<file path="src/rtl/i2s_tdm_tx_if.sv">
// Write-side handshake bundle for i2s_tdm_tx.
// The producer drives wr_valid/wr_data. The transmitter answers with wr_ready, meaning its FIFO is not full.
interface i2s_tdm_tx_if #(
    parameter int DATA_W = 32
);
    logic              wr_valid;
    logic              wr_ready;
    logic [DATA_W-1:0] wr_data;

    modport master (output wr_valid, output wr_data, input  wr_ready);
    modport slave  (input  wr_valid, input  wr_data, output wr_ready);
endinterface

</file>
<file path="src/rtl/i2s_tdm_tx.sv">
// i2s_tdm_tx: N-channel serial audio master transmitter (I2S / left-justified / TDM framing).
//
// Words arrive through a valid/ready FIFO. A whole frame of CHANNELS words is popped into a
// shadow buffer at every frame start. Bits are then shifted out on sd, MSB first.
// sclk is a registered divided clock. sd and ws only change in the pclk cycle where sclk falls.
//
// When tran_en is raised from idle, sclk produces one lead-in pulse with ws=sd=0. The first frame
// is loaded at the falling edge of that pulse.
//
// TDM sync is driven high during the last bit of every frame. Back-to-back frames therefore see the
// sync one bit before slot 0. The very first frame after idle has no preceding sync bit.
//
// Optional feature, controlled by macro I2S_TX_REPEAT_ON_UNDERRUN_EN:
//   defined   - an underrun frame repeats the previous shadow words (zeros if none since reset)
//   undefined - an underrun frame is all zeros
module i2s_tdm_tx #(
    parameter int DATA_W     = 32,
    parameter int CHANNELS   = 2,
    parameter int FIFO_DEPTH = 8,
    parameter int DIV_W      = 8
) (
    input  logic                        pclk,
    input  logic                        preset,
    input  logic                        tran_en,
    input  logic [1:0]                  mode,
    input  logic [$clog2(DATA_W)-1:0]   word_size,
    input  logic [$clog2(DATA_W)-1:0]   slot_size,
    input  logic [DIV_W-1:0]            clk_div,
    i2s_tdm_tx_if.slave                 wr,
    output logic                        sclk,
    output logic                        ws,
    output logic                        sd,
    output logic [$clog2(FIFO_DEPTH):0] fifo_level,
    output logic                        underrun
);
    localparam int SZ_W   = $clog2(DATA_W);
    localparam int PTR_W  = $clog2(FIFO_DEPTH);
    localparam int LVL_W  = PTR_W + 1;
    localparam int SLOT_W = $clog2(CHANNELS);
    localparam logic [SLOT_W-1:0] LAST_SLOT = SLOT_W'(CHANNELS - 1);
    localparam logic [SLOT_W-1:0] HALF_SLOT = SLOT_W'(CHANNELS / 2);
    localparam logic [1:0] MODE_I2S = 2'd0;
    localparam logic [1:0] MODE_TDM = 2'd2;

    typedef enum logic [1:0] {ST_IDLE, ST_RUN, ST_STOP} state_t;

    state_t            state_reg;
    logic [DIV_W-1:0]  div_cnt_reg;
    logic              sclk_reg;
    logic [PTR_W-1:0]  wr_ptr_reg, rd_ptr_reg;
    logic [LVL_W-1:0]  level_reg, level_next;
    logic [DATA_W-1:0] mem [FIFO_DEPTH];
    logic [DATA_W-1:0] shadow_reg [CHANNELS];
    logic [DATA_W-1:0] fifo_word [CHANNELS];
    logic [DATA_W-1:0] load_word [CHANNELS];
    logic [1:0]        mode_reg;
    logic [SZ_W-1:0]   wsz_reg, ssz_reg, bit_cnt_reg, nxt_bit;
    logic [SLOT_W-1:0] slot_cnt_reg, nxt_slot;
    logic              ws_reg, sd_reg, prev_bit_reg, underrun_reg;
    logic              nxt_data, nxt_ws, load_bit;

    // The bit clock only runs while a transfer is requested or still finishing.
    wire clk_run      = (state_reg != ST_IDLE) || tran_en;
    wire div_wrap     = div_cnt_reg >= clk_div;
    wire fall_tick    = clk_run && div_wrap && sclk_reg;
    wire enough       = level_reg >= LVL_W'(CHANNELS);
    wire at_last_bit  = bit_cnt_reg == ssz_reg;
    wire at_frame_end = (state_reg == ST_RUN) && at_last_bit && (slot_cnt_reg == LAST_SLOT);
    wire do_load      = fall_tick && tran_en && ((state_reg == ST_IDLE) || at_frame_end);
    wire pop          = do_load && enough;
    wire wr_fire      = wr.wr_valid && wr.wr_ready;

    // Returns the bit sent at position b of a slot: word bits wsz..0 MSB first, then zero padding.
    function automatic logic pick_bit(input logic [DATA_W-1:0] w,
                                      input logic [SZ_W-1:0] wsz,
                                      input logic [SZ_W-1:0] b);
        if (b > wsz) return 1'b0;
        return w[wsz - b];
    endfunction

    // The frame is read straight from the FIFO. On underrun it falls back to the repeat or zero policy.
    generate
        for (genvar gi = 0; gi < CHANNELS; gi++) begin : g_frame
            assign fifo_word[gi] = mem[rd_ptr_reg + PTR_W'(gi)];
`ifdef I2S_TX_REPEAT_ON_UNDERRUN_EN
            assign load_word[gi] = enough ? fifo_word[gi] : shadow_reg[gi];
`else
            assign load_word[gi] = enough ? fifo_word[gi] : '0;
`endif
        end
    endgenerate

    assign level_next = level_reg + LVL_W'(wr_fire) - (pop ? LVL_W'(CHANNELS) : LVL_W'(0));
    assign load_bit   = load_word[0][word_size];

    // Position that follows the current one inside a running frame.
    always_comb begin
        nxt_bit  = at_last_bit ? '0 : bit_cnt_reg + SZ_W'(1);
        nxt_slot = at_last_bit ? slot_cnt_reg + SLOT_W'(1) : slot_cnt_reg;
        nxt_data = pick_bit(shadow_reg[nxt_slot], wsz_reg, nxt_bit);
        if (mode_reg == MODE_TDM)
            nxt_ws = (nxt_bit == ssz_reg) && (nxt_slot == LAST_SLOT);
        else
            nxt_ws = nxt_slot >= HALF_SLOT;
    end

    // Bit-clock divider: toggle sclk every clk_div+1 pclk cycles. Park it low when idle.
    always_ff @(posedge pclk or negedge preset) begin
        if (!preset) begin
            div_cnt_reg <= '0;
            sclk_reg    <= 1'b0;
        end else if (!clk_run) begin
            div_cnt_reg <= '0;
            sclk_reg    <= 1'b0;
        end else if (div_wrap) begin
            div_cnt_reg <= '0;
            sclk_reg    <= ~sclk_reg;
        end else begin
            div_cnt_reg <= div_cnt_reg + DIV_W'(1);
        end
    end

    // FIFO storage: no reset; contents are invalidated by clearing the pointers.
    always_ff @(posedge pclk) begin
        if (wr_fire) mem[wr_ptr_reg] <= wr.wr_data;
    end

    // FIFO pointers and fill level. A frame load pops CHANNELS words at once.
    always_ff @(posedge pclk or negedge preset) begin
        if (!preset) begin
            wr_ptr_reg <= '0;
            rd_ptr_reg <= '0;
            level_reg  <= '0;
        end else begin
            if (wr_fire) wr_ptr_reg <= wr_ptr_reg + PTR_W'(1);
            if (pop)     rd_ptr_reg <= rd_ptr_reg + PTR_W'(CHANNELS);
            level_reg <= level_next;
        end
    end

    // Frame sequencer: loads frames, walks bit/slot counters and drives ws/sd at each sclk fall.
    always_ff @(posedge pclk or negedge preset) begin
        if (!preset) begin
            state_reg    <= ST_IDLE;
            mode_reg     <= '0;
            wsz_reg      <= '0;
            ssz_reg      <= '0;
            bit_cnt_reg  <= '0;
            slot_cnt_reg <= '0;
            ws_reg       <= 1'b0;
            sd_reg       <= 1'b0;
            prev_bit_reg <= 1'b0;
            underrun_reg <= 1'b0;
            for (int i = 0; i < CHANNELS; i++) shadow_reg[i] <= '0;
        end else begin
            underrun_reg <= 1'b0;
            if (do_load) begin
                state_reg    <= ST_RUN;
                mode_reg     <= mode;
                wsz_reg      <= word_size;
                ssz_reg      <= slot_size;
                bit_cnt_reg  <= '0;
                slot_cnt_reg <= '0;
                underrun_reg <= !enough;
                for (int i = 0; i < CHANNELS; i++) shadow_reg[i] <= load_word[i];
                ws_reg       <= 1'b0;
                // I2S emits the previous frame's final bit here, so data trails ws by one sclk.
                sd_reg       <= (mode == MODE_I2S) ? prev_bit_reg : load_bit;
                prev_bit_reg <= load_bit;
            end else if (fall_tick) begin
                case (state_reg)
                    ST_RUN: begin
                        if (at_frame_end) begin
                            state_reg    <= ST_STOP;
                            ws_reg       <= 1'b0;
                            sd_reg       <= (mode_reg == MODE_I2S) ? prev_bit_reg : 1'b0;
                            prev_bit_reg <= 1'b0;
                        end else begin
                            bit_cnt_reg  <= nxt_bit;
                            slot_cnt_reg <= nxt_slot;
                            ws_reg       <= nxt_ws;
                            sd_reg       <= (mode_reg == MODE_I2S) ? prev_bit_reg : nxt_data;
                            prev_bit_reg <= nxt_data;
                        end
                    end
                    ST_STOP: begin
                        state_reg <= ST_IDLE;
                        ws_reg    <= 1'b0;
                        sd_reg    <= 1'b0;
                    end
                    default: ;
                endcase
            end
        end
    end

    assign sclk        = sclk_reg;
    assign ws          = ws_reg;
    assign sd          = sd_reg;
    assign underrun    = underrun_reg;
    assign fifo_level  = level_reg;
    assign wr.wr_ready = level_reg != LVL_W'(FIFO_DEPTH);
endmodule

</file>
<file path="src/flat_wrapper.sv">
// flat-port wrapper written by rule: the top's interface ports become plain ports
module i2s_tdm_tx_flat 
#(
    parameter int DATA_W     = 32,
    parameter int CHANNELS   = 2,
    parameter int FIFO_DEPTH = 8,
    parameter int DIV_W      = 8
)
  (pclk, preset, tran_en, mode, word_size, slot_size, clk_div, sclk, ws, sd, fifo_level, underrun, wr_wr_valid, wr_wr_data, wr_wr_ready);
  i2s_tdm_tx_if #(.DATA_W(DATA_W)) wr_i ();
  input  logic pclk;
  input  logic preset;
  input  logic tran_en;
  input  logic [1:0] mode;
  input  logic [$clog2(DATA_W)-1:0] word_size;
  input  logic [$clog2(DATA_W)-1:0] slot_size;
  input  logic [DIV_W-1:0] clk_div;
  output logic sclk;
  output logic ws;
  output logic sd;
  output logic [$clog2(FIFO_DEPTH):0] fifo_level;
  output logic underrun;
  input wire logic [$bits(wr_i.wr_valid)-1:0] wr_wr_valid;
  input wire logic [$bits(wr_i.wr_data)-1:0] wr_wr_data;
  output wire logic [$bits(wr_i.wr_ready)-1:0] wr_wr_ready;
  assign wr_i.wr_valid = wr_wr_valid;
  assign wr_i.wr_data = wr_wr_data;
  assign wr_wr_ready = wr_i.wr_ready;
  i2s_tdm_tx #(.DATA_W(DATA_W), .CHANNELS(CHANNELS), .FIFO_DEPTH(FIFO_DEPTH), .DIV_W(DIV_W)) u_core (.pclk(pclk), .preset(preset), .tran_en(tran_en), .mode(mode), .word_size(word_size), .slot_size(slot_size), .clk_div(clk_div), .wr(wr_i), .sclk(sclk), .ws(ws), .sd(sd), .fifo_level(fifo_level), .underrun(underrun));
endmodule
</file>
<file path="config.mk">
export PLATFORM = asap7
export DESIGN_NAME = i2s_tdm_tx_flat
export DESIGN_NICKNAME = d
export VERILOG_FILES = /design/src/rtl/i2s_tdm_tx_if.sv /design/src/rtl/i2s_tdm_tx.sv /design/src/flat_wrapper.sv
export SDC_FILE = /design/constraint.sdc
export NUM_CORES = 1
export LEC_CHECK = 0
export BUFFER_PORTS_ARGS = -buffer_cell BUFx2_ASAP7_75t_R
export CAP_MARGIN = 20
export CORE_ASPECT_RATIO = 0.5
export CORE_UTILIZATION = 45
export CORNER = TC
export DETAILED_ROUTE_END_ITERATION = 8
export PLACE_DENSITY = 0.77
export SETUP_SLACK_MARGIN = 40.0
export SYNTH_ARGS = -nofsm -noshare
export SYNTH_HDL_FRONTEND = slang
export SYNTH_SLANG_ARGS = --single-unit
</file>
<file path="constraint.sdc">
# times in ps, capacitances in fF
create_clock -name pclk -period 540 [get_ports pclk]
set_input_delay 108 -clock pclk [delete_from_list [all_inputs] [get_ports pclk]]
set_output_delay 108 -clock pclk [all_outputs]
set_load 2 [all_outputs]
</file>
==> qor.csv, run 1 <==
metric,value,unit
overflow left after global routing,0,
routing usage on M2,22.39,%
Final Setup Violations,0,
post-synth top area cell,DFFHQNx1_ASAP7_75t_R,
Post-Synthesis Cells,2026,
result of the run,"finished, final reports clean",
post-route clock period utilization,91.10,%
Initial Utilization,45.78,%
final cell utilization of the core,48.72,%
die extent in x,35.99,um
residual DRC count,0,
last weighted congestion value of the routability-driven placer,0.5888,
DRT iter0 DRCs,492,
"flops & latches, synth",362,
maximum number of pins on one net before global-route repair,72,
setup slack on the worst flop-to-flop path,48,ps
area of the multi-input gates,125.6,sq um
max_slew headroom,19.86,%
standard-cell row count,62,
element type at the critical path end,register,
"Seq/Total Area, Yosys",44.19,%
syn avg cell area,0.1283,sq um
clock transition at the registers of the reported paths,20,ps
max FFs per register,256,
Die Y-Extent,18.99,um
worst setup path category,reg -> reg,
worst hold path type,in -> reg,
M4 Use GR,1.447,%
half-perimeter wire length after detailed placement,3344,um
Critical Path Fanout Max,8,
sum of negative setup slack,0,ps
most frequent cell after synthesis,AO21x1_ASAP7_75t_R,
number of distinct library cell variants in the gate-level netlist after synthesis,36,
overall routed net length,5068,um
async set-reset flop share out of synthesis,29.28,%
top-level I/O count,65,
TritonRoute pass-1 iters,4,
PD cells,11430,mW/mm^2
"Data arrival, critical path",576,ps
Post-Place Cells,2256,
global-route M3 utilization,17.21,%
maximum level of the CTS H-tree,1,
Final Hold Violating Endpoints,0,
vias in the first global route,15186,
area share of and/or/nand/nor cells after synthesis,21.67,%
most common flop cell mapped by yosys,DFFHQNx1_ASAP7_75t_R,
share of the synthesized area in compound gates (AO/OA/AOI/OAI),23.96,%
Worst-Margin Slew,256.5,ps
overall track demand over capacity in global routing,8.743,%
post-route design area,276.6,sq um
xor-xnor portion of the synthesized cell area,2.283,%
Synth top area share,28.73,%
max_cap viols,0,
highest clock rate,2033,MHz
Adder-Cell Fraction of Synth Area,0.3815,%
nets@finish,2183,
Die Area,683.5,sq um
worst setup skew after layout,11.27,ps
clock root buffer,BUFx8_ASAP7_75t_R,
RSZ-0062 raised after global routing,yes,
maximum buffer depth of the clock tree,3,
total vias in the final route,17352,
Worst Hold Margin,37.06,ps
number of antenna diodes,0,
clock tree from TritonCTS,built,
number of buffers added on ports,64,
area overhead of the layout relative to synthesis,6.424,%
area of placed instances,268.5,sq um
number of warnings reported in the yosys synthesis log,1,
fill cell count,2753,
sequential standard cell area,114.8,sq um
average routed wire per standard cell,2.209,um
synthesized cell area,259.9,sq um
number of max-slew violations in the final report,0,
total core area,567.7,sq um
vias per cell,7.564,
clock sink count,362,
number of buffers inserted during clock tree synthesis,19,
Worst EP required,624,ps
source-to-sink clock delay at the later pin of the worst-skew pair,92,ps
Leakage Power,0.2312,uW
post-cts hold buffer count,0,
Synth top cells by count,"422 x AO21x1_ASAP7_75t_R, 322 x NOR2x1_ASAP7_75t_R, 256 x DFFHQNx1_ASAP7_75t_R",
type of origin of the critical path,register,
largest family of logic cells by synthesized area,compound AO/OA/AOI/OAI gates,
wire length of the first global-routing pass,7903,um
share of cells above drive strength 1,20.30,%
post-detailed-route count of antenna-violating nets,0,
shortest clock period the worst path allows after layout,492.0,ps
top area cells in the synthesized netlist,"DFFHQNx1_ASAP7_75t_R 29%, DFFASRHQNx1_ASAP7_75t_R 15%, AO21x1_ASAP7_75t_R 14%",
number of cells in the finished layout apart from fillers,2294,
most utilized layer in the global route result,M2,
worst supply voltage drop on vdd,5252,uV
[path summary, 6_finish.rpt]
kind	start	endpoint	cells past startpoint
max in group asynchronous	preset	u_core.bit_cnt_reg[0]	2
worst min register to register	u_core.shadow_reg[61]	u_core.shadow_reg[61]	1
min in group asynchronous	preset	u_core.shadow_reg[55]	1
worst max-delay path	u_core.ssz_reg[1]	u_core.sd	14
worst min-delay path	slot_size[1]	u_core.ssz_reg[1]	2
worst max register to register	u_core.ssz_reg[1]	u_core.sd	14
[power breakdown]
| part | internal (uW) | switching (uW) | leakage (uW) |
|---|---|---|---|
| clock | 267 | 272 | 0.0111 |
| combinational | 613 | 495 | 0.144 |
| sequential | 1280 | 234 | 0.0765 |
[timing repair]
| item | 4_1_cts | 5_1_grt |
|---|---|---|
| gates resized for setup | 0 | 3 |
| setup buffers | 1 | 4 |
| endpoints found under the setup margin | 2 | 2 |
| pin swaps | 0 | 5 |
| cloned | 0 | 0 |
[through the flow]
step / power [uW] / setup slack (ps)
2_1_floorplan: 2511 / 18.02
3_3_place_gp: 2624 / 36.36
3_5_place_dp: 2638 / 35.73
4_1_cts: 3163 / 43.61
5_1_grt: 3260 / 38.11
6_report: 3160 / 48.04
[per-layer routing]
layer	vias up	part of all wire (%)	routed length, um
M2	9536	40	2020
M4	109	10	521
M1	6765	-	-
M7	-	0	0
M5	0	2.8	142
M6	0	0	0
M3	942	47	2383
[layout by cell type (no fill, tap or decap), types with 19 or more instances in the layout]
cell                     synthesis  layout
OA21x2_ASAP7_75t_R              50      50
AND3x1_ASAP7_75t_R              72      72
OR3x1_ASAP7_75t_R               29      29
DFFASRHQNx1_ASAP7_75t_R        106     106
OA211x2_ASAP7_75t_R            124     124
NAND2x1_ASAP7_75t_R            151     150
TIEHIx1_ASAP7_75t_R              1     106
AO21x1_ASAP7_75t_R             422     422
BUFx2_ASAP7_75t_R              136      65
DFFHQNx1_ASAP7_75t_R           256     256
XNOR2x2_ASAP7_75t_R             24      24
AND2x2_ASAP7_75t_R              46      46
BUFx3_ASAP7_75t_R                4      34
INVx1_ASAP7_75t_R              201     198
BUFx6f_ASAP7_75t_R               3      19
NOR2x1_ASAP7_75t_R             322     322
[worst max-delay path, cell delays in order, from the launching register on]
cell and delay, ps:
DFFASRHQNx1_ASAP7_75t_R 67, XOR2x2_ASAP7_75t_R 33, OR5x1_ASAP7_75t_R 62, AND3x1_ASAP7_75t_R 27, INVx2_ASAP7_75t_R 11, FAx1_ASAP7_75t_R 46, BUFx3_ASAP7_75t_R 36, INVx4_ASAP7_75t_R 16
NAND2x2_ASAP7_75t_R 10, AO21x1_ASAP7_75t_R 22, OA211x2_ASAP7_75t_R 34, AO221x1_ASAP7_75t_R 30, OA211x2_ASAP7_75t_R 38, OA31x2_ASAP7_75t_R 26, OA31x2_ASAP7_75t_R 24
[cell type report]
type | count | share of cell area (%)
inverters | 201 | 3.205
repair buffers | 117 | 3.811
flip-flops and latches | 362 | 41.52
clock inverters | 6 | 0.2952
well taps | 156 | 1.645
tie cells | 106 | 1.676
multi-input cells | 1319 | 45.40
clock buffers | 27 | 2.446
[logic make-up (layout without fill, tap and decap cells)]
logic type | after synthesis | count (layout)
AO/OA/AOI/OAI | 634 | 634
other | 1 | 106
AND/OR/NAND/NOR | 641 | 641
XOR/XNOR | 37 | 37
buffers and inverters | 344 | 351
flip-flops | 362 | 362
adder cells (fa/ha/maj) | 7 | 7
Note: power is estimated with default switching activity, not from simulation.
==> inputs of run 2 (changes only) <==
--- a/config.mk
+++ b/config.mk
@@ -12,4 +12,5 @@
 export CORNER = TC
 export DETAILED_ROUTE_END_ITERATION = 8
+export GPL_TIMING_DRIVEN = 0
 export PLACE_DENSITY = 0.77
 export SETUP_SLACK_MARGIN = 40.0
==> constraint.sdc (replaced) <==
# times in ps, capacitances in fF
create_clock -name pclk -period 540 [get_ports pclk]
set_input_delay 108 -clock pclk [delete_from_list [all_inputs] [get_ports pclk]]
set_output_delay 108 -clock pclk [all_outputs]
set_load 0.5 [all_outputs]
==> run 2 against run 1 <==
  * Via count grew 8.4%
  * Total power grew 2.0%
  * Highest routed layer is now M6
  * Utilization grew 1.3 points
  * Sequential share of layout area shrank 1.1 points
==> qor.csv, run 2 (same netlist as run 1, synthesis figures left out) <==
metric,value,unit,change
Die Y-Extent,18.99,um,unchanged
PD cells,11340,mW/mm^2,-0.72%
overall track demand over capacity in global routing,10.37,%,+1.6 points
clock transition at the registers of the reported paths,18,ps,about the same
element type at the critical path end,register,,
type of origin of the critical path,register,,
overall routed net length,6070,um,+20%
half-perimeter wire length after detailed placement,4475,um,+34%
number of buffers added on ports,63,,-1.6%
total routed wire length on the M2 layer,2192,um,+8.5%
vias in the first global route,16237,,+6.9%
maximum level of the CTS H-tree,1,,unchanged
most frequent cells in the layout,"422 x AO21x1_ASAP7_75t_R, 321 x NOR2x1_ASAP7_75t_R, 256 x DFFHQNx1_ASAP7_75t_R",,
TritonRoute pass-1 iters,4,,unchanged
clock tree from TritonCTS,built,,
"commonest non-fill, non-tap cell in the layout",AO21x1_ASAP7_75t_R,,
result of the run,"finished, final reports clean",,
maximum buffer depth of the clock tree,3,,unchanged
standard-cell row count,62,,unchanged
maximum number of pins on one net before global-route repair,42,,-42%
number of max-slew violations in the final report,0,,unchanged
final cell utilization of the core,50.05,%,+1.3 points
Worst-Margin Slew,105.2,ps,-151.3 ps
last weighted congestion value of the routability-driven placer,0.5951,,+1.1%
average routed wire per standard cell,2.525,um,+14%
max_cap viols,0,,unchanged
worst setup skew after layout,10.43,ps,-0.8348 ps
post-route clock period utilization,95.21,%,+4.1 points
wire length of the first global-routing pass,9001,um,+14%
RSZ-0062 raised after global routing,yes,,
clock sink count,362,,unchanged
area of placed instances,274.6,sq um,+2.3%
overflow left after global routing,0,,unchanged
Die Area,683.5,sq um,unchanged
vias per cell,7.826,,+3.5%
die extent in x,35.99,um,unchanged
"Data arrival, critical path",597,ps,+21 ps
Final Hold Violating Endpoints,0,,unchanged
post-route design area,284.1,sq um,+2.7%
DRT iter0 DRCs,429,,-13%
worst hold path type,in -> async,,
sum of negative setup slack,0,ps,unchanged
highest clock rate,1945,MHz,-4.3%
max_slew headroom,67.14,%,+47 points
top-level I/O count,65,,unchanged
source-to-sink clock delay at the later pin of the worst-skew pair,93,ps,about the same
Leakage Power,0.2423,uW,+4.8%
max FFs per register,256,,unchanged
Worst EP required,623,ps,about the same
M3 layer wire length in the routed design,2807,um,+18%
nets@finish,2293,,+5.0%
share of cells above drive strength 1,24.33,%,+4.0 points
post-cts hold buffer count,0,,unchanged
Initial Utilization,45.78,%,unchanged
Critical Path Fanout Max,4,,-4
area overhead of the layout relative to synthesis,9.325,%,
Worst Hold Margin,20.28,ps,-16.78 ps
number of antenna diodes,0,,unchanged
M4 routed wirelength,890,um,+71%
total core area,567.7,sq um,unchanged
post-detailed-route count of antenna-violating nets,0,,unchanged
clock root buffer,BUFx8_ASAP7_75t_R,,
number of buffers inserted during clock tree synthesis,19,,unchanged
worst supply voltage drop on vdd,5616,uV,+6.9%
worst setup path category,reg -> reg,,
shortest clock period the worst path allows after layout,514.1,ps,+22.16 ps
residual DRC count,0,,unchanged
total vias in the final route,18814,,+8.4%
Final Setup Violations,0,,unchanged
==> run 2: cell types whose count changed in the layout (fill, tap and decap cells not counted), moves of 2 or more <==
cell	delta
INVx4_ASAP7_75t_R	-2
BUFx3_ASAP7_75t_R	-12
NAND2x1_ASAP7_75t_R	-3
NAND2x2_ASAP7_75t_R	+3
BUFx6f_ASAP7_75t_R	-14
INVx3_ASAP7_75t_R	+3
BUFx2_ASAP7_75t_R	+133
==> run 2: layout make-up <==
type	count	area (sq um)
tie cells	106	4.636
clock buffers	27	6.896
repair buffers	84	7.086
multi-input cells	1319	125.8
well taps	156	4.549
fillers	2876	283.6
clock inverters	6	0.5103
flip-flops and latches	362	114.8
plain buffers	143	10.95
inverters	201	8.850
==> run 2: critical path, cell delays in order (launching register included) <==
cell	delay [ps]
DFFASRHQNx1_ASAP7_75t_R	61
BUFx6f_ASAP7_75t_R	22
XOR2x2_ASAP7_75t_R	26
OR5x1_ASAP7_75t_R	52
BUFx6f_ASAP7_75t_R	25
BUFx12f_ASAP7_75t_R	17
AND3x1_ASAP7_75t_R	18
INVx2_ASAP7_75t_R	10
FAx1_ASAP7_75t_R	42
BUFx3_ASAP7_75t_R	31
INVx4_ASAP7_75t_R	13
NAND2x2_ASAP7_75t_R	10
AO21x1_ASAP7_75t_R	22
OA211x2_ASAP7_75t_R	35
AO221x1_ASAP7_75t_R	31
OA211x2_ASAP7_75t_R	39
OA31x2_ASAP7_75t_R	26
OA31x2_ASAP7_75t_R	24
==> run 2: path summary, 6_finish.rpt <==
check / startpoint / to / slack (ps) / cells after the start
max: u_core.bit_cnt_reg[1] / u_core.sd / 26 / 17
min: preset / u_core.wr_ptr_reg[1] / 20 / 1
max reg2reg: u_core.bit_cnt_reg[1] / u_core.sd / 26 / 17
min reg2reg: u_core.shadow_reg[61] / u_core.shadow_reg[61] / 62 / 1
max in group asynchronous: preset / u_core.shadow_reg[22] / 385 / 3
min in group pclk: slot_size[3] / u_core.ssz_reg[3] / 37 / 2
==> run 2: report_power, final <==
group	leakage [uW]	switching [uW]	total, uW	internal, uW
clock	0.0112	276	547	271
sequential	0.0765	236	1520	1280
combinational	0.155	533	1160	628
total	0.242	1050	3220	2180
==> run 2: timing repair <==
item                       4_1_cts  5_1_grt
setup endpoints to repair        2       21
pin swaps                        5        4
setup buffers                   18        1
gates resized for setup          7        1
==> run 2: routing by layer <==
metal  share of wire [%]  GRT usage, %
M7                     0             0
M6                 0.049             0
M5                   2.9         1.985
M4                    15         2.783
M3                    46         20.17
M2                    36         25.77
==> run 2: per-stage QoR <==
step,instances,worst slack [ps],power [uW]
after global routing,2404,11.41,3315
after floorplan,2131,18.02,2509
after CTS,2403,28.34,3215
after global placement,2350,-22.74,2670
after detailed placement,2352,-23.54,2684
final,2404,25.87,3223
==> inputs of run 3 (changes only) <==
--- a/config.mk
+++ b/config.mk
@@ -13,5 +13,5 @@
 export DETAILED_ROUTE_END_ITERATION = 8
 export GPL_TIMING_DRIVEN = 0
-export PLACE_DENSITY = 0.77
+export PLACE_DENSITY = 0.75
 export SETUP_SLACK_MARGIN = 40.0
 export SYNTH_ARGS = -nofsm -noshare
==> constraint.sdc (replaced) <==
# times in ps, capacitances in fF
create_clock -name pclk -period 480 [get_ports pclk]
set_input_delay 96 -clock pclk [delete_from_list [all_inputs] [get_ports pclk]]
set_output_delay 96 -clock pclk [all_outputs]
set_load 1 [all_outputs]
==> run 3 against run 2 <==
  * The run now ends with setup timing unresolved
  * First-iteration DRC count shrank 0.47%
  * Sequential share of layout area shrank 0.17 points
  * Routed wire length grew 0.79%
  * Count of clock-buffer cells in the layout shrank 1
  * Largest cell class unchanged
==> qor.csv, run 3 (same netlist as run 1, synthesis figures left out) <==
metric,value,unit,change
r2r worst-path depth,17,,unchanged
Worst EP required,565,ps,-58 ps
"commonest non-fill, non-tap cell in the layout",AO21x1_ASAP7_75t_R,,
internal power,2450,uW,+13%
net switching component of the power,1191,uW,+14%
clock root buffer,BUFx8_ASAP7_75t_R,,
"Data arrival, critical path",608,ps,+11 ps
number of antenna diodes,0,,unchanged
TritonRoute pass-1 iters,4,,unchanged
M3 layer wire length in the routed design,2800,um,-0.25%
number of buffers added on ports,63,,unchanged
overall power after layout,3641,uW,+13%
nets@finish,2295,,+0.087%
overall track demand over capacity in global routing,10.54,%,+0.16 points
average routed wire per standard cell,2.542,um,+0.67%
Leakage Power,0.2453,uW,+1.2%
final critical-path setup slack,-43.12,ps,-69.00 ps
worst hold path type,in -> async,,
post-cts hold buffer count,0,,unchanged
residual DRC count,0,,unchanged
RSZ-0062 raised after global routing,yes,,
source-to-sink clock delay at the later pin of the worst-skew pair,94,ps,about the same
worst setup skew after layout,10.20,ps,-0.2353 ps
number of cells in the finished layout apart from fillers,2407,,+0.12%
Die Y-Extent,18.99,um,unchanged
Final Setup Violations,2,,+2
sum of negative setup slack,-82.14,ps,-82.14 ps
top-level I/O count,65,,unchanged
maximum number of pins on one net before global-route repair,45,,+7.1%
standard-cell row count,62,,unchanged
shortest clock period the worst path allows after layout,523.1,ps,+8.997 ps
wire length of the first global-routing pass,9126,um,+1.4%
Initial Utilization,45.78,%,unchanged
type of origin of the critical path,register,,
result of the run,finished with violations,,
worst setup path category,reg -> reg,,
element type at the critical path end,register,,
Worst Hold Margin,12.38,ps,-7.896 ps
maximum level of the CTS H-tree,1,,unchanged
DRT iter0 DRCs,427,,-0.47%
maximum buffer depth of the clock tree,3,,unchanged
Post-Place Cells,2352,,unchanged
max FFs per register,256,,unchanged
last weighted congestion value of the routability-driven placer,0.6029,,+1.3%
total core area,567.7,sq um,unchanged
highest clock rate,1912,MHz,-1.7%
M4 routed wirelength,836,um,-6.1%
clock tree from TritonCTS,built,,
overflow left after global routing,0,,unchanged
clock sink count,362,,unchanged
worst supply voltage drop on vdd,5804,uV,+3.3%
post-detailed-route count of antenna-violating nets,0,,unchanged
max_slew headroom,59.04,%,-8.1 points
clock transition at the registers of the reported paths,17,ps,about the same
total vias in the final route,18561,,-1.3%
share of cells above drive strength 1,24.43,%,+0.10 points
half-perimeter wire length after detailed placement,4500,um,+0.55%
post-route clock period utilization,109.0,%,+14 points
number of max-slew violations in the final report,0,,unchanged
overall routed net length,6118,um,+0.79%
violations in the final reports,setup timing,,
Seq pwr share,46.8,%,-0.2 points
die extent in x,35.99,um,unchanged
total routed wire length on the M2 layer,2317,um,+5.7%
vias in the first global route,16518,,+1.7%
fill cell count,2888,,+0.42%
Final Hold Violating Endpoints,0,,unchanged
switching power share of the total,32.71,%,+0.27 points
"worst slack, placed",-83.28,ps,-59.74 ps
most frequent cells in the layout,"422 x AO21x1_ASAP7_75t_R, 321 x NOR2x1_ASAP7_75t_R, 256 x DFFHQNx1_ASAP7_75t_R",,
vias per cell,7.711,,-1.5%
Worst-Margin Slew,131.1,ps,+25.92 ps
max_cap viols,0,,unchanged
Comb pwr share,36.0,%,about the same
clock share of power,17.2,%,+0.2 points
Die Area,683.5,sq um,unchanged
area overhead of the layout relative to synthesis,9.784,%,
Critical Path Fanout Max,5,,+1
number of buffers inserted during clock tree synthesis,19,,unchanged
PD cells,12760,mW/mm^2,+13%
[run 3: metal layers]
metal | track usage (%) | share of wire (%) | vias to the layer above
M7 | 0 | 0 | -
M6 | 0 | 0.033 | 0
M5 | 1.731 | 2.6 | 6
M4 | 2.461 | 14 | 122
M3 | 20.54 | 46 | 1263
M2 | 26.75 | 38 | 10180
M1 | - | - | 6990
[run 3: layout make-up]
| class | count | area, sq um | share of cell area [%] |
|---|---|---|---|
| multi-input cells | 1319 | 125.8 | 44.10 |
| flip-flops and latches | 362 | 114.8 | 40.25 |
| plain buffers | 143 | 11.58 | 4.058 |
| inverters | 201 | 8.850 | 3.102 |
| repair buffers | 86 | 7.290 | 2.555 |
| clock buffers | 26 | 6.809 | 2.387 |
| tie cells | 106 | 4.636 | 1.625 |
| well taps | 156 | 4.549 | 1.594 |
| clock inverters | 8 | 0.9477 | 0.3322 |
[run 3: final timing paths]
check	startpoint	end	slack, ps
setup / recovery	u_core.bit_cnt_reg[1]	u_core.sd	-43
min in group pclk	slot_size[4]	u_core.ssz_reg[4]	24
hold / removal	preset	u_core.wr_ptr_reg[2]	12
max in group asynchronous	preset	u_core.shadow_reg[49]	351
setup reg to reg	u_core.bit_cnt_reg[1]	u_core.sd	-43
hold reg to reg	u_core.shadow_reg[61]	u_core.shadow_reg[61]	61
[run 3: critical path, stage by stage (launching register included)]
cell                     delay, ps
DFFASRHQNx1_ASAP7_75t_R         61
BUFx6f_ASAP7_75t_R              22
XOR2x2_ASAP7_75t_R              26
OR5x1_ASAP7_75t_R               52
BUFx6f_ASAP7_75t_R              25
BUFx12f_ASAP7_75t_R             18
AND3x1_ASAP7_75t_R              18
INVx2_ASAP7_75t_R               10
FAx1_ASAP7_75t_R                45
BUFx3_ASAP7_75t_R               34
INVx4_ASAP7_75t_R               13
NAND2x2_ASAP7_75t_R              9
AO21x1_ASAP7_75t_R              22
OA211x2_ASAP7_75t_R             35
AO221x1_ASAP7_75t_R             30
OA211x2_ASAP7_75t_R             40
OA31x2_ASAP7_75t_R              27
OA31x2_ASAP7_75t_R              24
[run 3: stage by stage]
step                util, %  cell area (sq um)
detailed placement    48.38              274.6
global route          50.26              285.3
CTS                   50.22              285.1
finish                50.26              285.3
global placement      48.24              273.9
floorplan                 -              264.7
[run 3: timing repair]
action / in CTS / in global routing
setup endpoints to repair: 88 / 69
setup buffers: 20 / 1
hold endpoints to repair: 0 / 0
pin swaps: 8 / 4
resized for setup: 31 / 7
[run 3: power by group through the flow]
stage	clock (uW)	combinational (uW)	sequential, uW
2_1_floorplan	0	1110	1710
3_3_place_gp	0	1280	1730
3_5_place_dp	0	1290	1730
4_1_cts	625	1300	1710
5_1_grt	651	1370	1720
6_report	627	1310	1700
